This run uses the IHP SG13G2 PDK with a modified .lib file. The gates' delay, capacitance and power values were changed, so the results differ from those of the original IHP SG13G2. The other PDK files (.lef, .gds, wire RC) are unchanged.

[src/rtl/fastica_error_pkg.sv]
// Shared FastICA definitions: FSM encoding, the fixed-point unit constant
// and the default convergence settings.
package fastica_error_pkg;

    typedef enum logic [2:0] {
        ST_IDLE  = 3'd0,
        ST_READ  = 3'd1,
        ST_DRAIN = 3'd2,
        ST_CHECK = 3'd3,
        ST_DONE  = 3'd4
    } state_t;

    // 1.0 in Q2.14
    localparam logic signed [15:0] ONE              = 16'sh4000;
    localparam logic        [15:0] TOL_DEFAULT      = 16'd16;
    localparam logic        [7:0]  MAX_ITER_DEFAULT = 8'd200;

endpackage

[src/rtl/fastica_error_if.sv]
// Read bus shared by the new-W and old-W memories: one address, two data
// words returned one cycle later.
interface fastica_error_if
    import fastica_error_pkg::*;
#(
    parameter int DATA_W = 16
);
    logic        [3:0]        w_addr;
    logic signed [DATA_W-1:0] w_new_data;
    logic signed [DATA_W-1:0] w_old_data;

    modport master (output w_addr, input w_new_data, input w_old_data);
    modport slave  (input w_addr, output w_new_data, output w_old_data);
endinterface

[src/rtl/fastica_error_row_err.sv]
// Row dot-product of W_new and W_old with per-row error |1 - |dot|| and a
// running maximum over all rows of one evaluation.
module fastica_row_err
    import fastica_error_pkg::*;
#(
    parameter int DATA_W = 16,
    parameter int FRAC   = 14
)(
    input  logic                     clk,
    input  logic                     rst_n,
    input  logic                     i_clr,
    input  logic                     i_vld,
    input  logic                     i_row_start,
    input  logic                     i_row_end,
    input  logic signed [DATA_W-1:0] i_new,
    input  logic signed [DATA_W-1:0] i_old,
    output logic        [DATA_W-1:0] o_max_err
);
    localparam int P_W   = 2 * DATA_W;
    localparam int ACC_W = 2 * DATA_W + 2;
    localparam int E_W   = DATA_W + 2;
    localparam logic signed [ACC_W-1:0] SAT_MAX = ACC_W'((64'sd1 <<< (DATA_W - 1)) - 64'sd1);
    localparam logic signed [ACC_W-1:0] SAT_MIN = -SAT_MAX - ACC_W'(1);
    localparam logic signed [E_W-1:0]   ONE_E   = E_W'(ONE);

    logic signed [ACC_W-1:0]  r_acc;
    logic        [DATA_W-1:0] r_max;

    logic signed [P_W-1:0]    w_prod;
    logic signed [ACC_W-1:0]  w_prod_ext;
    logic signed [ACC_W-1:0]  w_acc_sum;
    logic signed [ACC_W-1:0]  w_shift;
    logic signed [DATA_W-1:0] w_dot;
    logic signed [E_W-1:0]    w_dot_ext;
    logic signed [E_W-1:0]    w_abs;
    logic signed [E_W-1:0]    w_diff;
    logic        [E_W-1:0]    w_err;

    assign w_prod     = i_new * i_old;
    assign w_prod_ext = {{(ACC_W - P_W){w_prod[P_W-1]}}, w_prod};
    // the first product of a row replaces the accumulator instead of adding
    assign w_acc_sum  = (i_row_start ? '0 : r_acc) + w_prod_ext;
    assign w_shift    = w_acc_sum >>> FRAC;

    // saturate the Q-aligned dot product into the element width
    always_comb begin
        w_dot = w_shift[DATA_W-1:0];
        if (w_shift > SAT_MAX) begin
            w_dot = SAT_MAX[DATA_W-1:0];
        end else if (w_shift < SAT_MIN) begin
            w_dot = SAT_MIN[DATA_W-1:0];
        end
    end

    // two guard bits so |-32768| and 1.0 - |dot| never overflow;
    // abs(dot) makes a sign-flipped row count as converged
    assign w_dot_ext = {{2{w_dot[DATA_W-1]}}, w_dot};
    assign w_abs     = (w_dot_ext < 0) ? -w_dot_ext : w_dot_ext;
    assign w_diff    = ONE_E - w_abs;
    assign w_err     = (w_diff < 0) ? E_W'(-w_diff) : E_W'(w_diff);

    // accumulate each valid word and fold the row error into the maximum
    always_ff @(posedge clk or negedge rst_n) begin
        if (!rst_n) begin
            r_acc <= '0;
            r_max <= '0;
        end else begin
            if (i_clr) begin
                r_max <= '0;
            end
            if (i_vld) begin
                r_acc <= w_acc_sum;
                if (i_row_end && (w_err > {2'b00, r_max})) begin
                    r_max <= w_err[DATA_W-1:0];
                end
            end
        end
    end

    assign o_max_err = r_max;

endmodule

[src/rtl/fastica_error.sv]
// FastICA convergence check: streams W_new/W_old element pairs, measures
// how far each row dot product is from +/-1.0 and decides convergence.
module fastica_error
    import fastica_error_pkg::*;
#(
    parameter int                N_COMP   = 4,
    parameter int                DATA_W   = 16,
    parameter int                FRAC     = 14,
    parameter logic [DATA_W-1:0] TOL      = DATA_W'(TOL_DEFAULT),
    parameter logic [7:0]        MAX_ITER = MAX_ITER_DEFAULT
)(
    input  logic                clk_error,
    input  logic                rstn_error,
    input  logic                en_error,
    input  logic                iter_clr,
    fastica_error_if.master     mem,
    output logic                error_busy,
    output logic                error_done,
    output logic                converged,
    output logic [DATA_W-1:0]   max_err,
    output logic [7:0]          iter_cnt,
    output logic                max_iter_hit
);
    localparam logic [3:0] LAST_ADDR = 4'(N_COMP * N_COMP - 1);
    localparam logic [3:0] COL_LAST  = 4'(N_COMP - 1);

    state_t     r_state;
    state_t     w_state_next;
    logic [3:0] r_addr;
    logic [3:0] r_col;
    logic       r_dvld;
    logic [3:0] r_dcol;
    logic       r_busy;
    logic       r_conv;
    logic       r_hit;
    logic [7:0] r_iter;

    logic       w_start;
    logic       w_tol_ok;
    logic       w_limit;
    logic       w_conv_next;

    assign w_start     = (r_state == ST_IDLE) && en_error;
    assign w_tol_ok    = (max_err <= TOL);
    assign w_limit     = ({1'b0, r_iter} + 9'd1) >= {1'b0, MAX_ITER};
    assign w_conv_next = w_tol_ok || w_limit;

    // state register
    always_ff @(posedge clk_error or negedge rstn_error) begin
        if (!rstn_error) begin
            r_state <= ST_IDLE;
        end else begin
            r_state <= w_state_next;
        end
    end

    // next-state logic; en_error only matters in IDLE
    always_comb begin
        w_state_next = r_state;
        case (r_state)
            ST_IDLE:  if (en_error) w_state_next = ST_READ;
            ST_READ:  if (r_addr == LAST_ADDR) w_state_next = ST_DRAIN;
            ST_DRAIN: w_state_next = ST_CHECK;
            ST_CHECK: w_state_next = ST_DONE;
            ST_DONE:  w_state_next = ST_IDLE;
            default:  w_state_next = ST_IDLE;
        endcase
    end

    // address walk plus a one-cycle-delayed copy that tags returning data
    always_ff @(posedge clk_error or negedge rstn_error) begin
        if (!rstn_error) begin
            r_addr <= '0;
            r_col  <= '0;
            r_dvld <= 1'b0;
            r_dcol <= '0;
        end else begin
            if (w_start) begin
                r_addr <= '0;
                r_col  <= '0;
            end else if ((r_state == ST_READ) && (r_addr != LAST_ADDR)) begin
                r_addr <= r_addr + 4'd1;
                r_col  <= (r_col == COL_LAST) ? 4'd0 : r_col + 4'd1;
            end
            r_dvld <= (r_state == ST_READ);
            r_dcol <= r_col;
        end
    end

    // verdict flags; busy persists after DONE while not converged
    always_ff @(posedge clk_error or negedge rstn_error) begin
        if (!rstn_error) begin
            r_busy <= 1'b0;
            r_conv <= 1'b0;
            r_hit  <= 1'b0;
        end else if (w_start) begin
            r_busy <= 1'b1;
        end else if (r_state == ST_CHECK) begin
            r_busy <= ~w_conv_next;
            r_conv <= w_conv_next;
            r_hit  <= w_limit && !w_tol_ok;
        end
    end

    // evaluation counter; a coincident clear beats the increment
    always_ff @(posedge clk_error or negedge rstn_error) begin
        if (!rstn_error) begin
            r_iter <= '0;
        end else if (iter_clr) begin
            r_iter <= '0;
        end else if ((r_state == ST_CHECK) && (r_iter != 8'hFF)) begin
            r_iter <= r_iter + 8'd1;
        end
    end

    fastica_row_err #(
        .DATA_W (DATA_W),
        .FRAC   (FRAC)
    ) u_row_err (
        .clk         (clk_error),
        .rst_n       (rstn_error),
        .i_clr       (w_start),
        .i_vld       (r_dvld),
        .i_row_start (r_dcol == 4'd0),
        .i_row_end   (r_dcol == COL_LAST),
        .i_new       (mem.w_new_data),
        .i_old       (mem.w_old_data),
        .o_max_err   (max_err)
    );

    assign mem.w_addr   = r_addr;
    assign error_busy   = r_busy;
    assign error_done   = (r_state == ST_DONE);
    assign converged    = r_conv;
    assign max_iter_hit = r_hit;
    assign iter_cnt     = r_iter;

endmodule

[src/flat_wrapper.sv]
// flat-port wrapper written by rule: the top's interface ports become plain ports
module fastica_error_flat import fastica_error_pkg::*;
#(
    parameter int                N_COMP   = 4,
    parameter int                DATA_W   = 16,
    parameter int                FRAC     = 14,
    parameter logic [DATA_W-1:0] TOL      = DATA_W'(TOL_DEFAULT),
    parameter logic [7:0]        MAX_ITER = MAX_ITER_DEFAULT
)
  (clk_error, rstn_error, en_error, iter_clr, error_busy, error_done, converged, max_err, iter_cnt, max_iter_hit, mem_w_addr, mem_w_new_data, mem_w_old_data);
  fastica_error_if #(.DATA_W(DATA_W)) mem_i ();
  input  logic clk_error;
  input  logic rstn_error;
  input  logic en_error;
  input  logic iter_clr;
  output logic error_busy;
  output logic error_done;
  output logic converged;
  output logic [DATA_W-1:0] max_err;
  output logic [7:0] iter_cnt;
  output logic max_iter_hit;
  output wire logic [$bits(mem_i.w_addr)-1:0] mem_w_addr;
  input wire logic [$bits(mem_i.w_new_data)-1:0] mem_w_new_data;
  input wire logic [$bits(mem_i.w_old_data)-1:0] mem_w_old_data;
  assign mem_w_addr = mem_i.w_addr;
  assign mem_i.w_new_data = mem_w_new_data;
  assign mem_i.w_old_data = mem_w_old_data;
  fastica_error #(.N_COMP(N_COMP), .DATA_W(DATA_W), .FRAC(FRAC), .TOL(TOL), .MAX_ITER(MAX_ITER)) u_core (.clk_error(clk_error), .rstn_error(rstn_error), .en_error(en_error), .iter_clr(iter_clr), .mem(mem_i), .error_busy(error_busy), .error_done(error_done), .converged(converged), .max_err(max_err), .iter_cnt(iter_cnt), .max_iter_hit(max_iter_hit));
endmodule
[config.mk]
export PLATFORM = ihp-sg13g2
export DESIGN_NAME = fastica_error_flat
export DESIGN_NICKNAME = d
export VERILOG_FILES = /design/src/rtl/fastica_error_pkg.sv /design/src/rtl/fastica_error_if.sv /design/src/rtl/fastica_error_row_err.sv /design/src/rtl/fastica_error.sv /design/src/flat_wrapper.sv
export SDC_FILE = /design/constraint.sdc
export NUM_CORES = 1
export LEC_CHECK = 0
export BUFFER_PORTS_ARGS = -buffer_cell sg13g2_buf_2
export CAP_MARGIN = 20
export CORE_MARGIN = 24
export CORE_UTILIZATION = 46
export CTS_BUF_LIST = sg13g2_buf_8
export DETAILED_ROUTE_END_ITERATION = 8
export GPL_TIMING_DRIVEN = 1
export LIB_FILES = /design/modified/sg13g2_stdcell_typ_1p20V_25C.lib
export SETUP_SLACK_MARGIN = 0.02
export SYNTH_ARGS = -nofsm -noshare
export SYNTH_HDL_FRONTEND = slang
export SYNTH_HIERARCHICAL = 1
export SYNTH_SLANG_ARGS = --single-unit
[constraint.sdc]
create_clock -name clk_error -period 16.85 [get_ports clk_error]
set_input_delay 4.2125 -clock clk_error [delete_from_list [all_inputs] [get_ports clk_error]]
set_output_delay 4.2125 -clock clk_error [all_outputs]
set_load 0.1 [all_outputs]
[ihp-sg13g2_excerpts/config.mk]
# From ihp-sg13g2/config.mk (excerpt)
# The design's config.mk overrides what is set with ?=.
export DONT_USE_CELLS += \
sg13g2_lgcp_1 \
sg13g2_sighold \
sg13g2_slgcp_1 \
sg13g2_dfrbp_2
export IO_PLACER_V ?= Metal2
export IO_PLACER_H ?= Metal3
export CORE_MARGIN ?= 17.5
export PLACE_DENSITY ?= 0.65
export MIN_ROUTING_LAYER    ?= Metal2
export MAX_ROUTING_LAYER    ?= Metal5
[ihp-sg13g2_excerpts/tech.lef]
# From ihp-sg13g2/lef/sg13g2_tech.lef (excerpt)
LAYER Metal1
  TYPE ROUTING ;
  DIRECTION HORIZONTAL ;
  PITCH 0.42 ;
  WIDTH 0.16 ;
END Metal1
LAYER Metal2
  TYPE ROUTING ;
  DIRECTION VERTICAL ;
  PITCH 0.48 ;
  WIDTH 0.20 ;
END Metal2
LAYER Metal3
  TYPE ROUTING ;
  DIRECTION HORIZONTAL ;
  PITCH 0.42 ;
  WIDTH 0.20 ;
END Metal3
LAYER Metal4
  TYPE ROUTING ;
  DIRECTION VERTICAL ;
  PITCH 0.48 ;
  WIDTH 0.20 ;
END Metal4
LAYER Metal5
  TYPE ROUTING ;
  DIRECTION HORIZONTAL ;
  PITCH 0.42 ;
  WIDTH 0.20 ;
END Metal5
# From ihp-sg13g2/lef/sg13g2_stdcell.lef (excerpt)
SITE CoreSite
  CLASS CORE ;
  SIZE 0.48 BY 3.78 ;
END CoreSite
[ihp-sg13g2_excerpts/setRC.tcl]
# From ihp-sg13g2/setRC.tcl (excerpt)
# Resistance in kohm and capacitance in pF, per um of wire. Final timing uses extracted values instead.
set_layer_rc -layer Metal2 -resistance 2.53519E-03 -capacitance 1.69121E-04
set_layer_rc -layer Metal3 -resistance 1.54329E-03 -capacitance 1.82832E-04
set_layer_rc -layer Metal4 -resistance 6.31424E-04 -capacitance 1.66454E-04
set_layer_rc -layer Metal5 -resistance 6.84051E-04 -capacitance 8.57431E-05
set_wire_rc -signal -resistance 2.07259E-03 -capacitance 1.73072E-04
set_wire_rc -clock -resistance 2.48603E-03 -capacitance 1.44812E-04
[ihp-sg13g2_excerpts/modified/cells.lib]
/* modified .lib (not the original values) */
/* An excerpt, not the whole library; the values are the modified ones that the flow read. Cells:
   for some kinds of gate, the type with the most total area after synthesis (run 1). Some cells of
   the worst setup path after layout (run 1) are included. Delay tables are given for some arcs of
   that path, cut to the rows and columns near its slews and loads. Of an arc's conditions, only
   those that set its delay on the path are kept. The other tables are samples, cut to their first
   index points. Everything else is left out. */
/* /design/modified/sg13g2_stdcell_typ_1p20V_25C.lib (modified) */
library (sg13g2_stdcell_typ_1p20V_25C) {
  delay_model : table_lookup;
  capacitive_load_unit (1,pf);
  leakage_power_unit : "1pW";
  time_unit : "1ns";
  voltage_unit : "1V";
  input_threshold_pct_fall : 50;
  input_threshold_pct_rise : 50;
  nom_voltage : 1.2;
  output_threshold_pct_fall : 50;
  output_threshold_pct_rise : 50;
  slew_lower_threshold_pct_fall : 20;
  slew_lower_threshold_pct_rise : 20;
  slew_upper_threshold_pct_fall : 80;
  slew_upper_threshold_pct_rise : 80;
  power_lut_template (POWER_7x7ds1) {
    variable_1 : input_transition_time;
    variable_2 : total_output_net_capacitance;
  }
  lu_table_template (TIMING_DELAY_7x7ds1) {
    variable_1 : input_net_transition;
    variable_2 : total_output_net_capacitance;
  }
  power_lut_template (passive_POWER_7x1ds1) {
    variable_1 : input_transition_time;
  }
  cell (sg13g2_a21oi_1) {
    area : 9.072;
    cell_leakage_power : 48.0803;
    pin (Y) {
      direction : "output";
      function : "!((A1*A2)+B1)";
      max_capacitance : 0.3;
    }
    pin (A1) {
      direction : "input";
      capacitance : 0.00355643;
    }
    pin (A2) {
      direction : "input";
      capacitance : 0.0035984;
    }
    pin (B1) {
      direction : "input";
      capacitance : 0.00339638;
    }
  }
  cell (sg13g2_a22oi_1) {
    area : 10.8486;
    pin (Y) {
      direction : "output";
      function : "!((A1*A2)+(B1*B2))";
      max_capacitance : 0.3;
      timing () {
        related_pin : "A2";
        timing_sense : negative_unate;
        timing_type : combinational;
        when : "(A1 * B1)";
        cell_rise (TIMING_DELAY_7x7ds1) {
          index_1 ("0.0966, 0.174, 0.3294");
          index_2 ("0.001, 0.0234");
          values ( \
            "0.116125, 0.286958", \
            "0.140012, 0.322971", \
            "0.17217, 0.386498" \
          );
        }
      }
    }
    pin (A1) {
      direction : "input";
      capacitance : 0.00366226;
    }
    pin (A2) {
      direction : "input";
      capacitance : 0.00365291;
    }
    pin (B1) {
      direction : "input";
      capacitance : 0.00358469;
    }
    pin (B2) {
      direction : "input";
      capacitance : 0.00355816;
    }
  }
  cell (sg13g2_and2_1) {
    area : 9.072;
    cell_leakage_power : 52.2918;
    pin (X) {
      direction : "output";
      function : "(A*B)";
      max_capacitance : 0.3;
      timing () {
        related_pin : "B";
        timing_sense : positive_unate;
        timing_type : combinational;
        cell_fall (TIMING_DELAY_7x7ds1) {
          index_1 ("0.174, 0.3294, 0.6408");
          index_2 ("0.001, 0.0234");
          values ( \
            "0.213926, 0.318354", \
            "0.272955, 0.38354", \
            "0.353903, 0.476357" \
          );
        }
      }
    }
    pin (A) {
      direction : "input";
      capacitance : 0.00246628;
    }
    pin (B) {
      direction : "input";
      capacitance : 0.00246004;
    }
  }
  cell (sg13g2_buf_1) {
    area : 7.2576;
    pin (X) {
      direction : "output";
      function : "A";
      max_capacitance : 0.3;
      timing () {
        related_pin : "A";
        timing_sense : positive_unate;
        timing_type : combinational;
        cell_fall (TIMING_DELAY_7x7ds1) {
          index_1 ("0.174, 0.3294");
          index_2 ("0.001, 0.0234, 0.039");
          values ( \
            "0.169728, 0.263177, 0.31962", \
            "0.213687, 0.313288, 0.369579" \
          );
        }
      }
    }
    pin (A) {
      direction : "input";
      capacitance : 0.00219549;
    }
  }
  cell (sg13g2_buf_8) {
    area : 23.5872;
    cell_leakage_power : 339.418;
    pin (X) {
      direction : "output";
      function : "A";
      max_capacitance : 2.4;
    }
    pin (A) {
      direction : "input";
      capacitance : 0.00830881;
    }
  }
  cell (sg13g2_dfrbpq_1) {
    area : 48.9888;
    cell_leakage_power : 209.312;
    pin (Q) {
      direction : "output";
      function : "IQ";
      max_capacitance : 0.3;
      timing () {
        related_pin : "CLK";
        timing_sense : non_unate;
        timing_type : rising_edge;
        cell_rise (TIMING_DELAY_7x7ds1) {
          index_1 ("0.0186, 0.0966");
          index_2 ("0.001, 0.0234");
          values ( \
            "0.157875, 0.223772", \
            "0.195822, 0.262299" \
          );
        }
      }
    }
    pin (CLK) {
      direction : "input";
      capacitance : 0.00318513;
      internal_power () {
        rise_power (passive_POWER_7x1ds1) {
          index_1 ("0.0186, 0.0966, 0.174");
          values ( \
            "0.00729089, 0.00703593, 0.00705335" \
          );
        }
      }
    }
    pin (D) {
      direction : "input";
      capacitance : 0.00163256;
    }
    pin (RESET_B) {
      direction : "input";
      capacitance : 0.00584966;
    }
    ff (IQ,IQN) {
      clear : "RESET_B'";
      clocked_on : "CLK";
      next_state : "D";
    }
  }
  cell (sg13g2_inv_1) {
    area : 5.4432;
    cell_leakage_power : 37.1719;
    pin (Y) {
      direction : "output";
      function : "!(A)";
      max_capacitance : 0.3;
      timing () {
        related_pin : "A";
        timing_sense : negative_unate;
        timing_type : combinational;
        cell_rise (TIMING_DELAY_7x7ds1) {
          index_1 ("0.0186, 0.0966");
          index_2 ("0.001, 0.0234, 0.039");
          values ( \
            "0.0357826, 0.147721, 0.222958", \
            "0.0693101, 0.221639, 0.299875" \
          );
        }
      }
    }
    pin (A) {
      direction : "input";
      capacitance : 0.00346961;
    }
  }
  cell (sg13g2_mux2_1) {
    area : 18.144;
    cell_leakage_power : 135.486;
    pin (X) {
      direction : "output";
      function : "(!S*A0)+(S*A1)";
      max_capacitance : 0.3;
      timing () {
        related_pin : "A0";
        timing_sense : positive_unate;
        timing_type : combinational;
        cell_rise (TIMING_DELAY_7x7ds1) {
          index_1 ("0.0186, 0.0966, 0.174");
          index_2 ("0.001, 0.0234");
          values ( \
            "0.145416, 0.275401", \
            "0.210783, 0.34138", \
            "0.255264, 0.387505" \
          );
        }
      }
    }
    pin (A0) {
      direction : "input";
      capacitance : 0.00264152;
    }
    pin (A1) {
      direction : "input";
      capacitance : 0.00274038;
    }
    pin (S) {
      direction : "input";
      capacitance : 0.00479779;
    }
  }
  cell (sg13g2_nand2_1) {
    area : 7.2576;
    cell_leakage_power : 55.247;
    pin (Y) {
      direction : "output";
      function : "!(A*B)";
      max_capacitance : 0.3;
      timing () {
        related_pin : "A";
        timing_sense : negative_unate;
        timing_type : combinational;
        cell_fall (TIMING_DELAY_7x7ds1) {
          index_1 ("0.0966, 0.174, 0.3294, 0.6408");
          index_2 ("0.001, 0.0234");
          values ( \
            "0.0852192, 0.266614", \
            "0.105894, 0.323929", \
            "0.134168, 0.41402", \
            "0.174263, 0.546957" \
          );
        }
      }
      internal_power () {
        related_pin : "B";
        rise_power (POWER_7x7ds1) {
          index_1 ("0.0186, 0.0966, 0.174");
          index_2 ("0.001, 0.0234, 0.039");
          values ( \
            "0.00128516, 0.00138236, 0.0013661", \
            "0.00118465, 0.00129268, 0.0012961", \
            "0.0012613, 0.00125205, 0.0012765" \
          );
        }
      }
    }
    pin (A) {
      direction : "input";
      capacitance : 0.00317452;
    }
    pin (B) {
      direction : "input";
      capacitance : 0.00327593;
    }
  }
  cell (sg13g2_nor2_1) {
    area : 7.2576;
    cell_leakage_power : 57.2172;
    pin (Y) {
      direction : "output";
      function : "!(A+B)";
      max_capacitance : 0.3;
    }
    pin (A) {
      direction : "input";
      capacitance : 0.00310149;
    }
    pin (B) {
      direction : "input";
      capacitance : 0.00297744;
    }
  }
  cell (sg13g2_nor4_1) {
    area : 10.8864;
    pin (Y) {
      direction : "output";
      function : "!(A+B+C+D)";
      max_capacitance : 0.3;
      timing () {
        related_pin : "B";
        timing_sense : negative_unate;
        timing_type : combinational;
        cell_fall (TIMING_DELAY_7x7ds1) {
          index_1 ("0.0966, 0.174, 0.3294, 0.6408");
          index_2 ("0.001, 0.0234");
          values ( \
            "0.084236, 0.175233", \
            "0.110413, 0.22475", \
            "0.146305, 0.300447", \
            "0.194068, 0.410973" \
          );
        }
      }
    }
    pin (A) {
      direction : "input";
      capacitance : 0.00304648;
    }
    pin (B) {
      direction : "input";
      capacitance : 0.00306306;
    }
    pin (C) {
      direction : "input";
      capacitance : 0.00303178;
    }
    pin (D) {
      direction : "input";
      capacitance : 0.00288924;
    }
  }
  cell (sg13g2_o21ai_1) {
    area : 9.072;
    cell_leakage_power : 58.2544;
    pin (Y) {
      direction : "output";
      function : "!((A1+A2)*B1)";
      max_capacitance : 0.3;
      timing () {
        related_pin : "A1";
        timing_sense : negative_unate;
        timing_type : combinational;
        cell_rise (TIMING_DELAY_7x7ds1) {
          index_1 ("0.0966, 0.174, 0.3294");
          index_2 ("0.001, 0.0234");
          values ( \
            "0.15065, 0.404531", \
            "0.179937, 0.448349", \
            "0.221484, 0.528543" \
          );
        }
      }
    }
    pin (A1) {
      direction : "input";
      capacitance : 0.00357384;
    }
    pin (A2) {
      direction : "input";
      capacitance : 0.00354104;
    }
    pin (B1) {
      direction : "input";
      capacitance : 0.00340221;
    }
  }
  cell (sg13g2_or2_1) {
    area : 9.072;
    cell_leakage_power : 57.4475;
    pin (X) {
      direction : "output";
      function : "(A+B)";
      max_capacitance : 0.3;
    }
    pin (A) {
      direction : "input";
      capacitance : 0.00207375;
    }
    pin (B) {
      direction : "input";
      capacitance : 0.00192958;
    }
  }
  cell (sg13g2_or3_1) {
    area : 12.7008;
    pin (X) {
      direction : "output";
      function : "(A+B+C)";
      max_capacitance : 0.3;
      timing () {
        related_pin : "B";
        timing_sense : positive_unate;
        timing_type : combinational;
        cell_rise (TIMING_DELAY_7x7ds1) {
          index_1 ("0.174, 0.3294, 0.6408");
          index_2 ("0.001, 0.0234");
          values ( \
            "0.165749, 0.255636", \
            "0.214653, 0.307597", \
            "0.28193, 0.38503" \
          );
        }
      }
    }
    pin (A) {
      direction : "input";
      capacitance : 0.00217915;
    }
    pin (B) {
      direction : "input";
      capacitance : 0.00212321;
    }
    pin (C) {
      direction : "input";
      capacitance : 0.00201859;
    }
  }
  cell (sg13g2_xnor2_1) {
    area : 14.5152;
    cell_leakage_power : 116.86;
    pin (Y) {
      direction : "output";
      function : "!(A^B)";
      max_capacitance : 0.3;
      internal_power () {
        related_pin : "B";
        rise_power (POWER_7x7ds1) {
          index_1 ("0.0186, 0.0966");
          index_2 ("0.001, 0.0234");
          values ( \
            "0.00453416, 0.00451531", \
            "0.00434196, 0.00443182" \
          );
        }
      }
    }
    pin (A) {
      direction : "input";
      capacitance : 0.00517205;
    }
    pin (B) {
      direction : "input";
      capacitance : 0.00468125;
    }
  }
  cell (sg13g2_xor2_1) {
    area : 14.5152;
    pin (X) {
      direction : "output";
      function : "(A^B)";
      max_capacitance : 0.3;
      timing () {
        related_pin : "B";
        timing_sense : non_unate;
        timing_type : combinational;
        cell_rise (TIMING_DELAY_7x7ds1) {
          index_1 ("0.3294, 0.6408");
          index_2 ("0.001, 0.0234, 0.039");
          values ( \
            "0.120022, 0.316561, 0.423106", \
            "0.141171, 0.399125, 0.52334" \
          );
        }
      }
    }
    pin (A) {
      direction : "input";
      capacitance : 0.00528565;
    }
    pin (B) {
      direction : "input";
      capacitance : 0.00472476;
    }
  }
}
(results with the modified .lib)
; Yosys cells after proc, flatten, opt, wreduce, memory -nomap -nowiden
; Cells that the tools add are included.
; Widths: inputs -> output; s select.
[word_totals]
reg_bits = 77
input_bits = 36
output_inout_bits = 32
[classes]
n_addsub = 8
mul = 1
mux = 20
reduce_logical = 14
eq_ne = 11
bitwise_logic = 2
order_cmp = 7
[ops]
columns = operator, count
row1 = $mux 16, 5
row2 = $mux 18, 2
row3 = $add 34x34->34, 1
row4 = $mux 34, 1
row5 = $mul 16x16->32, 1
row6 = $gt 20x16->1 const B, 1
row7 = $lt 20x16->1 const B, 1
row8 = $mux 4, 5
row9 = $gt 18x16->1, 1
row10 = $lt 18x1->1 const B, 1
row11 = $neg 16->18, 1
row12 = $neg 18->18, 1
row13 = $sub 16x18->18 const A, 1
row14 = $le 16x5->1 const B, 1
row15 = $lt 16x1->1 const B, 1
row16 = $mux 8, 2
row17 = $pmux 3 s4, 1
row18 = $add 8x1->9 const B, 1
row19 = $ge 9x8->1 const B, 1
row20 = $add 4x1->4 const B, 2
row21 = $add 8x1->8 const B, 1
row22 = $eq 4x2->1 const B, 2
row23 = $ne 8x8->1 const B, 1
row24 = $eq 3x2->1 const B, 2
row25 = 16 further kinds, 26

; Depth between registers and ports, before layout
; Gate-level depths: netlist (run 1).
[logic_depth]
word_depth = 15
mapped_depth = 56

; Modules after synthesis
; Netlist (run 1), hierarchy kept.
[by_module_without_submodules]
columns = module, cells_per_inst, seq_area_each_um2, n_inst, area_each_um2
row1 = fastica_row_err, 3785, 2449.4, 1, 41940.5
row2 = fastica_error, 129, 1322.7, 1, 2358.7

; Worst setup path before layout (run 1)
; Ideal clock, no wire load.
[synth_timing]
kind = in2reg
start = input port mem_w_old_data[2]
end = register u_core.u_row_err.r_max[10] (netlist: u_core/u_row_err/o_max_err[10])
slack_ns = 3.246
required_ns = 16.729
path_buffers = 15
arrival_ns = 13.483
setup_time_ns = 0.121
stages = 52
cell_sequence = buf_2 buf_8 buf_8 nand4_1 o21ai_1 and2_1 buf_1 mux2_1 xor2_1 xnor2_1 xor2_1 xnor2_1 or3_1 buf_2 a221oi_1 buf_4 a221oi_1 or4_1 [16 not listed] nand4_1 a221oi_1 nand3b_1 buf_4 a21o_1 a221oi_1 buf_2 xnor2_1 or4_1 nor3_2 and2_1 a21oi_2 buf_8 and3_2 buf_4 buf_8 a221oi_1 a21o_1
[synth_between]
elab_chain_len = 14
word_cells_on_any_way = 17
[synth_lines]
columns = item, line
row1 = from (decl), flat_wrapper.sv:24  ; input wire logic [$bits(mem_i.w_old_data)-1:0] mem_w_old_data;
row2 = $mul 16x16->32 *, fastica_error_row_err.sv:39  ; assign w_prod = i_new * i_old;
row3 = $add 34x34->34 *, fastica_error_row_err.sv:42  ; assign w_acc_sum = (i_row_start ? '0 : r_acc) + w_prod_ext;
row4 = $lt 20x16->1, fastica_error_row_err.sv:50  ; end else if (w_shift < SAT_MIN) begin
row5 = $mux 16, fastica_error_row_err.sv:50
row6 = $mux 16 *, fastica_error_row_err.sv:48  ; if (w_shift > SAT_MAX) begin
row7 = $neg 16->18 / $lt 16x1->1 (equally long branches), fastica_error_row_err.sv:58  ; assign w_abs = (w_dot_ext < 0) ? -w_dot_ext : w_dot_ext;
row8 = $mux 18 *, fastica_error_row_err.sv:58
row9 = $sub 16x18->18 *, fastica_error_row_err.sv:59  ; assign w_diff = ONE_E - w_abs;
row10 = $neg 18->18 / $lt 18x1->1 (equally long branches), fastica_error_row_err.sv:60  ; assign w_err = (w_diff < 0) ? E_W'(-w_diff) : E_W'(w_diff);
row11 = $mux 18 *, fastica_error_row_err.sv:60
row12 = $gt 18x16->1, fastica_error_row_err.sv:73  ; if (i_row_end && (w_err > {2'b00, r_max})) begin
row13 = $logic_and 1x1->1, fastica_error_row_err.sv:73
row14 = $mux 16 *, fastica_error_row_err.sv:73
row15 = $mux 16 *, fastica_error_row_err.sv:71  ; if (i_vld) begin
row16 = to (signal assigned), fastica_error_row_err.sv:74  ; r_max <= w_err[DATA_W-1:0];
row17 = to (decl), fastica_error_row_err.sv:27  ; logic [DATA_W-1:0] r_max;
; Every way passes the cells marked *; elsewhere a longest branch is shown, timed or not.
; A chain may end at the register's enable or synchronous reset.

; Worst setup path after layout (run 1)
[layout_timing]
start = input port mem_w_old_data[4]
end = register u_core.u_row_err.r_max[7] (netlist: u_core/u_row_err/o_max_err[7])
; Same word-level chain as after synthesis.

; Use of the excerpt's cells after synthesis (run 1)
[synth_cells_by_type]
columns = cell, count, area_um2
row1 = xnor2_1, 416, 6038.3
row2 = nand2_1, 532, 3861.0
row3 = dfrbpq_1, 77, 3772.1
row4 = o21ai_1, 371, 3365.7
row5 = a21oi_1, 258, 2340.6
row6 = xor2_1, 159, 2307.9
row7 = buf_8, 80, 1887.0
row8 = nor2_1, 223, 1618.4
row9 = a22oi_1, 127, 1377.8
row10 = buf_1, 177, 1284.6
row11 = mux2_1, 52, 943.5
row12 = and2_1, 102, 925.3
row13 = inv_1, 119, 647.7
row14 = or2_1, 67, 607.8
row15 = nor4_1, 39, 424.6
row16 = or3_1, 30, 381.0
row17 = other types (24), 1085, 12515.7
row18 = total, 3914, 44299.2

; Slew, load and delay along the final worst setup path (run 1)
; Loads are pin plus wire capacitance. Wire resistance can move a delay away from a plain table lookup.
[layout_path_start]
kind = in2reg
input_arrival_ns = 4.2125
[layout_path_arcs]
columns = cell, pins, edge_in_out, wire_delay_in_ns, input_slew_ns, output_load_pF, cell_delay_ns
row1 = buf_2, A->X, rise->rise, 0.0000, 0.0001, 0.0655, 0.2289
row2 = buf_1, A->X, rise->rise, 0.0010, 0.2249, 0.0485, 0.4033
row3 = nand2_1, A->Y, rise->fall, 0.0010, 0.3267, 0.0097, 0.2423
row4 = o21ai_1, B1->Y, fall->rise, 0.0001, 0.1894, 0.0043, 0.1307
row5 = nand2_1, B->Y, rise->fall, 0.0000, 0.1654, 0.0213, 0.2922
row6 = o21ai_1, A1->Y, fall->rise, 0.0001, 0.2378, 0.0097, 0.3078
row7 = nand4_1, B->Y, rise->fall, 0.0001, 0.2338, 0.0124, 0.3725
row8 = nand4_1, C->Y, fall->rise, 0.0001, 0.3065, 0.0045, 0.1976
row9 = nand4_1, D->Y, rise->fall, 0.0000, 0.1634, 0.0213, 0.4714
row10 = xor2_1, B->X, fall->rise, 0.0005, 0.4298, 0.0265, 0.3656
row11 = nor4_1, B->Y, rise->fall, 0.0003, 0.2955, 0.0074, 0.1801
row12 = nor4_2, A->Y, fall->rise, 0.0000, 0.1199, 0.0130, 0.2869
row13 = [19 not listed], n/a, n/a, n/a, n/a, n/a, n/a
row14 = a22oi_1, A2->Y, fall->rise, 0.0000, 0.1667, 0.0135, 0.2393
row15 = nor3_1, B->Y, rise->fall, 0.0001, 0.2057, 0.0046, 0.1214
row16 = a221oi_1, C1->Y, fall->rise, 0.0000, 0.0949, 0.0178, 0.2748
row17 = or3_1, B->X, rise->rise, 0.0002, 0.3540, 0.0043, 0.2338
row18 = a22oi_1, A2->Y, rise->fall, 0.0000, 0.0538, 0.0042, 0.0966
row19 = o21ai_1, A2->Y, fall->rise, 0.0000, 0.1515, 0.0089, 0.2594
row20 = a21oi_1, A2->Y, rise->fall, 0.0001, 0.2126, 0.0049, 0.1514
row21 = o21ai_1, A1->Y, fall->rise, 0.0000, 0.1010, 0.0228, 0.3996
row22 = a221oi_1, B1->Y, rise->fall, 0.0003, 0.3967, 0.0267, 0.4020
row23 = buf_1, A->X, fall->fall, 0.0002, 0.3104, 0.0328, 0.3410
row24 = and2_1, B->X, fall->fall, 0.0002, 0.1765, 0.0054, 0.2351
row25 = a21o_1, A2->X, fall->fall, 0.0001, 0.0596, 0.0053, 0.1642
[layout_path_end]
arrival_ns = 16.0346
required_ns = 17.1238
slack_ns = 1.0892

(results with the modified .lib)
==> impl_metrics.json, run 1 <==
{
  "hold_class": "reg -> reg",
  "clk_path_buf_depth": 2,
  "n_antenna_cell": 0,
  "ctsHoldBuffers": 0,
  "cp.arrival_ns": 16.03,
  "finClkSkew_ns": 0.0126,
  "tightest_slew_ns": 0.756,
  "finalCritPeriodShare": 0.935,
  "start_util": 0.467,
  "tns_ns": 0,
  "area_delta_synth_final_pct": -7.19,
  "syn_inst": 3914,
  "synth_comb_area_leader": "simple AND/OR/NAND/NOR gates",
  "worst_slack_ns": 1.09,
  "worstPathRequired_ns": 17.12,
  "multi_input_area_um2": 33800,
  "gp_congestion": 0.489,
  "num_rows": 81,
  "cts_resized": 0,
  "clock-sinks": 77,
  "finalCriticalPeriod_ns": 15.76,
  "ys_ff_latch": 77,
  "cp_common_cell": "o21ai_1",
  "yosys.area_share.simple": 0.321,
  "drv_fanout": 1,
  "core_area_um2": 94900,
  "slew_viol_final": 0,
  "overflow": 0,
  "wl_per_cell_um": 22.9,
  "synthXorXnorAreaFrac": 0.188,
  "status": "finished with violations",
  "drt_iter0_drc": 1524,
  "layout.nets": 3800,
  "slowest_delay_ns": 0.51,
  "die_area_um2": 128000,
  "vias": 24983,
  "dp_hpwl_um": 72400,
  "grt_usage": 0.0855,
  "cp-end-kind": "flip-flop",
  "clkTransAtPathRegs_ns": 0.05,
  "path_max_fanout": 8,
  "synth_area_per_cell_um2": 11.3,
  "io_buffers": 67,
  "drc": 0,
  "synth_compound_area_frac": 0.231,
  "grt_max_degree": 17,
  "yosysSeqAreaShare": 0.0852,
  "ys_warn_count": 5,
  "rsz0062_at_grt": "false",
  "hold_viol_final": 0,
  "max_cap_violations": 0,
  "violations": "max-fanout violations",
  "first_pass_iters": 5,
  "cts_buffers": 17,
  "io_pins": 68,
  "die_w_um": 358,
  "synth.area.mux_share": 0.0222,
  "synthesis.nets": 3950,
  "root_buffer": "buf_8",
  "max_freq_mhz": 63.4,
  "grt_pass1_vias": 23769,
  "finalSetupViolCount": 0,
  "pre_cts_slack_ns": 0.668,
  "viasPerCell": 6.64,
  "routed_wl_um": 86300,
  "slew_headroom": 0.698,
  "grt_first_pass_wirelength_um": 141000,
  "synthDistinctLibCells": 40,
  "synth-main-ff-cell": "dfrbpq_1",
  "fp.dieH_um": 358,
  "cts_tree": "built",
  "drive_gt1_frac": 0.0414,
  "htree_levels": 4,
  "antenna_found_initial": 0,
  "crit_type": "in -> reg",
  "utilization": 0.433,
  "tap_cells": 0,
  "start_kind": "input pin",
  "netlist_area_um2": 44300,
  "slowest_stage": "a221oi_1",
  "fillers": 6283,
  "seqCellArea_um2": 3770,
  "clock_latency_ns": 0.40,
  "ant_nets": 0
}
-- layer usage --
metal	vias up	track usage	wire, µm
Metal4	2	0.00132	3100
Metal2	11426	0.208	45100
Metal1	13008	-	-
Metal5	-	0	5
Metal3	547	0.139	38100
-- worst max-delay path: cells and delay by family --
| family | cells | cell delay [ns] |
|---|---|---|
| compound gates | 23 | 6.10 |
| simple gates | 11 | 2.76 |
| mux | 1 | 0.32 |
| buf+inv | 6 | 2.03 |
| xor+xnor | 2 | 0.60 |
-- final cells by class --
type                            count  share of cell area
Multi-Input combinational cell   3225               0.821
Timing Repair Buffer              318              0.0597
Sequential cell                    77              0.0917
Clock inverter                      3            0.000397
Clock buffer                       17             0.00975
Inverter                          125              0.0169
-- cell families after synthesis --
group | after synthesis
flip-flops | 77
XOR/XNOR | 575
AO/OA/AOI/OAI | 990
buffers and inverters | 612
AND/OR/NAND/NOR | 1607
multiplexers | 53
-- synthesized netlist by cell type (all sizes together), types with 35 or more instances --
library cell / instances / area [µm²]
buf: 487 / 6060
nand2: 547 / 4020
nor2b: 63 / 572
nor2: 226 / 1650
inv: 125 / 695
xnor2: 416 / 6040
and2: 102 / 925
a21o: 133 / 1690
nand3: 119 / 1080
o21ai: 371 / 3370
a21oi: 271 / 2530
nand2b: 101 / 922
nor3: 99 / 949
a221oi: 88 / 1280
or2: 67 / 608
a22oi: 127 / 1380
mux2: 52 / 943
nor4: 48 / 621
and3: 35 / 445
xor2: 159 / 2310
nand4: 109 / 1190
dfrbpq: 77 / 3770
-- state kept, by name, summed over array words and instances (netlist names) --
name                        count
u_core/max_iter_hit             1
u_core/r_dcol                   4
u_core/u_row_err/o_max_err     16
u_core/converged                1
u_core/error_busy               1
u_core/r_dvld                   1
u_core/mem.w_addr               4
u_core/r_state                  3
u_core/iter_cnt                 8
u_core/u_row_err/r_acc         34
u_core/r_col                    4
-- placed cells by master, fill, tap and decap left out, types with 5 or more instances in the layout --
cell type and n:
nor4_2 9, buf_8 17, xor2_1 159, or4_1 12
buf_1 236, o21ai_1 371, nand3_1 119, a22oi_1 127
xnor2_1 416, or2_1 67, nand2_1 532, nand4_1 109
inv_1 122, a21o_1 133, buf_2 82, and2_1 102
mux2_1 52, nand3b_1 24, nor2_1 223, nor4_1 39
nor3_1 92, nor2b_1 63, and4_1 25, nand2b_1 100
or3_1 30, nand2_2 15, a21oi_1 258, dfrbpq_1 77
nor3_2 7, and3_1 32, a21oi_2 13, a221oi_1 88
inv_2 5
-- metrics by stage --
step                cell area, µm²  hold WS, ns  cells
global route                 41100        0.240   3765
detailed placement           40600        0.221   3737
floorplan                    44300        0.208   3914
global placement             40600        0.219   3737
CTS                          41100        0.236   3757
finish                       41100        0.230   3765
-- what timing repair did --
item                       in CTS  in global routing
setup buffers                   0                  8
setup endpoints to repair       0                 15
hold endpoints to repair        0                  0
-- worst paths after layout --
check                                        from                        endpoint  cells past startpoint  slack, ns
worst max-delay path            mem_w_old_data[4]   u_core/u_row_err/o_max_err[7]                     43       1.09
worst min-delay path              u_core/r_col[3]                u_core/r_dcol[3]                      0       0.23
worst max register to register   u_core/r_dcol[2]   u_core/u_row_err/o_max_err[7]                     41       6.08
worst min register to register    u_core/r_col[3]                u_core/r_dcol[3]                      0       0.23
max in group asynchronous              rstn_error      u_core/u_row_err/r_acc[10]                      5      10.86
min in group asynchronous              rstn_error  u_core/u_row_err/o_max_err[11]                      1       4.08
Power of run 1 is left out: the tool's default activity adds up to more than one toggle a clock period on the data nets, which glitch-free logic cannot reach.
==> inputs of run 2 (changes only) <==
Settings changed: CTS_BUF_LIST sg13g2_buf_8 to sg13g2_buf_4.
Clock period 16.85 ns to 16 ns, I/O delays scaled along.
(results with the modified .lib)
==> impl_metrics.json, run 2 (synthesized netlist as in run 1, its figures left out) <==
{
  "die_area_um2": 128000,
  "area_delta_synth_final_pct": -7.11,
  "layout.nets": 3824,
  "largest_reg_flops": 34,
  "overflow": 0,
  "routed_wl_um": 87600,
  "drc": 0,
  "grt_first_pass_wirelength_um": 142000,
  "grt_max_degree": 17,
  "fp.dieH_um": 358,
  "place_area_um2": 40800,
  "worstHoldStart": "u_core/r_col[3]",
  "clock-sinks": 77,
  "drive_gt1_frac": 0.0425,
  "regMostFlops": "u_core/u_row_err/r_acc",
  "fin_area_um2": 41200,
  "slew_viol_final": 0,
  "cp.arrival_ns": 15.40,
  "cts_tree": "built",
  "slowest_delay_ns": 0.42,
  "root_buffer": "buf_4",
  "gp_congestion": 0.492,
  "finalSetupViolCount": 0,
  "path_max_fanout": 8,
  "crit_type": "in -> reg",
  "antenna_found_initial": 0,
  "max_freq_mhz": 66.5,
  "fillers": 6300,
  "io_buffers": 67,
  "num_rows": 81,
  "vias": 25043,
  "finClkSkew_ns": 0.0199,
  "htree_levels": 4,
  "tightest_slew_ns": 0.655,
  "violations": "max-fanout violations",
  "die_w_um": 358,
  "grt_pass1_vias": 24037,
  "clk_path_buf_depth": 2,
  "cp_common_cell": "o21ai_1",
  "final_common_cell": "nand2_1",
  "hold_viol_final": 0,
  "utilization": 0.433,
  "status": "finished with violations",
  "clkTransAtPathRegs_ns": 0.08,
  "clock_latency_ns": 0.51,
  "core_area_um2": 94900,
  "r2r-start": "u_core/r_dcol[2]",
  "cp-end-kind": "flip-flop",
  "hold_slack_ns": 0.247,
  "ant_nets": 0,
  "slew_headroom": 0.739,
  "startpoint": "mem_w_old_data[7]",
  "slowest_stage": "o21ai_1",
  "cts_buffers": 17,
  "finalCriticalPeriod_ns": 15.04,
  "dp_hpwl_um": 73200,
  "first_pass_iters": 5,
  "worst_slack_ns": 0.961,
  "pre_cts_slack_ns": 0.237,
  "wl_per_cell_um": 23.1,
  "start_util": 0.467,
  "viasPerCell": 6.61,
  "drv_fanout": 1,
  "start_kind": "input pin",
  "n_antenna_cell": 0,
  "finalCritPeriodShare": 0.940,
  "hold_class": "reg -> reg",
  "tap_cells": 0,
  "worstPathRequired_ns": 16.36,
  "drt_iter0_drc": 1454,
  "io_pins": 68,
  "final_cell_mix": "530 x nand2_1, 416 x xnor2_1, 371 x o21ai_1",
  "max_cap_violations": 0,
  "grt_usage": 0.0868
}
-- run 2: metrics by stage --
stage | setup TNS, ns | std cells
after global routing | -0.0459 | 3789
after CTS | 0 | 3773
final | 0 | 3789
after global placement | 0 | 3753
after detailed placement | 0 | 3753
after floorplan | 0 | 3914
-- run 2: critical path: cells and delay by family --
kind                      cells  cell delay (ns)
xor gates and xnor gates      2             0.38
AOI/OAI and AO/OA            15             4.11
buffers and inverters         7             2.23
muxes                         1             0.31
and+or+nand+nor              18             4.35
-- run 2: area by class of cell --
type                       instances  area (µm²)  area share
inverter                         125         699      0.0170
clock inverter                     3        16.3    0.000397
sequential                        77        3770      0.0917
clock buffer                      17         247     0.00600
timing repair buffer             342        2640      0.0641
multi-input combinational       3225       33800       0.821
-- run 2: final timing paths --
path | end | slack (ns) | cells past startpoint
max in group asynchronous | u_core/u_row_err/r_acc[30] | 10.57 | 4
setup reg to reg | u_core/u_row_err/o_max_err[9] | 5.24 | 40
min in group asynchronous | u_core/u_row_err/o_max_err[3] | 3.88 | 1
hold / removal | u_core/r_dcol[3] | 0.25 | 0
setup / recovery | u_core/u_row_err/o_max_err[8] | 0.96 | 43
hold reg to reg | u_core/r_dcol[3] | 0.25 | 0
-- run 2: timing repair --
item	in CTS	in global routing
setup endpoints to repair	0	15
hold buffers	0	0
resized for setup	0	4
setup buffers	0	16
-- run 2: layer usage --
metal	routed length, µm	global-route usage
Metal4	3520	0.00260
Metal2	45400	0.211
Metal3	38700	0.141
Metal5	0	0
Power of run 2 is left out for the same reason.
==> inputs of run 3 (changes only) <==
Settings changed: CORE_ASPECT_RATIO set to 0.9.
(results with the modified .lib)
==> impl_metrics.json, run 3 (synthesized netlist as in run 1, its figures left out) <==
{
  "finClkSkew_ns": 0.0202,
  "r2r-start": "u_core/r_dcol[3]",
  "grt_pass1_vias": 23944,
  "tns_ns": 0,
  "slew_viol_final": 0,
  "hold_depth": 0,
  "slew_headroom": 0.597,
  "vias": 25290,
  "layout.nets": 3851,
  "path_max_fanout": 8,
  "fp.dieH_um": 342,
  "root_buffer": "buf_4",
  "ctsHoldBuffers": 0,
  "finalCritPeriodShare": 0.946,
  "gp_congestion": 0.483,
  "clock-sinks": 77,
  "io_buffers": 67,
  "drc": 0,
  "cp-end-kind": "flip-flop",
  "grt_usage": 0.0862,
  "grt_first_pass_wirelength_um": 143000,
  "ant_nets": 0,
  "worst_slack_ns": 0.858,
  "clk_path_buf_depth": 2,
  "regMostFlops": "u_core/u_row_err/r_acc",
  "overflow": 0,
  "drive_gt1_frac": 0.0443,
  "worstHoldStart": "u_core/r_col[3]",
  "r2r_slack_ns": 4.43,
  "num_rows": 77,
  "area_delta_synth_final_pct": -6.54,
  "clkTransAtPathRegs_ns": 0.09,
  "die_area_um2": 128000,
  "crit_type": "in -> reg",
  "fillers": 6204,
  "io_pins": 68,
  "antenna_found_initial": 0,
  "final_cells": 3816,
  "finalCriticalPeriod_ns": 15.14,
  "routed_wl_um": 87400,
  "first_pass_iters": 5,
  "worstReg2RegEnd": "u_core/u_row_err/o_max_err[8]",
  "finalSetupViolCount": 0,
  "cp_common_cell": "o21ai_1",
  "largest_reg_flops": 34,
  "tightest_slew_ns": 1.01,
  "drt_iter0_drc": 1410,
  "die_w_um": 375,
  "grt_max_degree": 17,
  "max_cap_violations": 0,
  "viasPerCell": 6.63,
  "pre_cts_slack_ns": 0.184,
  "hold_viol_final": 0,
  "core_area_um2": 95100,
  "final_common_cell": "nand2_1",
  "tap_cells": 0,
  "worstPathRequired_ns": 16.38,
  "min_to": "u_core/r_dcol[3]",
  "status": "finished with violations",
  "start_kind": "input pin",
  "max_freq_mhz": 66.0,
  "violations": "max-fanout violations",
  "htree_levels": 4,
  "slowest_delay_ns": 0.48,
  "drv_fanout": 1,
  "dp_hpwl_um": 73100,
  "cts_tree": "built",
  "cts_buffers": 17,
  "start_util": 0.466,
  "slowest_stage": "a221oi_1",
  "placed_cells": 3768,
  "hold_class": "reg -> reg",
  "clock_latency_ns": 0.52,
  "r2r_cells": 40,
  "wl_per_cell_um": 22.9,
  "cp.arrival_ns": 15.52,
  "startpoint": "mem_w_old_data[5]",
  "final_cell_mix": "531 x nand2_1, 416 x xnor2_1, 371 x o21ai_1",
  "n_antenna_cell": 0
}
==> run 3: changes by cell type in the layout (fill, tap and decap cells not counted), moves of 2 or more <==
cell    before  now
buf_1      257  278
buf_2       85   88
buf_8        0    3
inv_2        4    6
nor2_1     223  221
nor2_2       3    5
==> run 3: how the worst max path moves through the flow <==
stage / to / slack [ns] / cells past startpoint
finish: u_core/u_row_err/o_max_err[8] / 0.86 / 43
global route: u_core/u_row_err/o_max_err[8] / -0.02 / 44
CTS: u_core/u_row_err/o_max_err[8] / 0.72 / 44
detailed placement: u_core/u_row_err/o_max_err[3] / 0.18 / 44
global placement: u_core/u_row_err/o_max_err[1] / 0.36 / 42
floorplan: u_core/u_row_err/o_max_err[10] / 2.61 / 52
==> run 3: layer usage <==
| metal | GRT usage | wire [µm] | vias up |
|---|---|---|---|
| Metal1 | - | - | 13109 |
| Metal3 | 0.133 | 37100 | 608 |
| Metal5 | 0 | 8 | - |
| Metal4 | 0.00164 | 3670 | 5 |
| Metal2 | 0.219 | 46600 | 11568 |
==> run 3: worst max-delay path, delay by kind of cell <==
kind / cells / cell delay, ns
AOI/OAI and AO/OA: 16 / 4.52
and+or+nand+nor: 14 / 3.70
buffers and inverters: 8 / 2.28
xor gates and xnor gates: 4 / 0.69
muxes: 1 / 0.32
==> run 3: timing repair <==
item | in CTS | in global routing
setup buffers | 0 | 28
resized for setup | 0 | 8
hold endpoints to repair | 0 | 0
setup endpoints to repair | 0 | 15
==> run 3: area by class of cell <==
type / instances / area, µm² / area share
multi-input combinational: 3225 / 33800 / 0.816
sequential: 77 / 3770 / 0.0911
timing repair buffer: 369 / 2890 / 0.0697
inverter: 125 / 697 / 0.0168
clock buffer: 17 / 247 / 0.00596
clock inverter: 3 / 16.3 / 0.000394
==> run 3: stage by stage <==
step	util	instance area [µm²]	hold WS (ns)
3_5_place_dp	0.430	40900	0.220
5_1_grt	0.435	41400	0.245
2_1_floorplan	-	44300	0.208
3_3_place_gp	0.430	40900	0.220
4_1_cts	0.433	41200	0.228
6_report	0.435	41400	0.232
Power of run 3 is left out for the same reason.
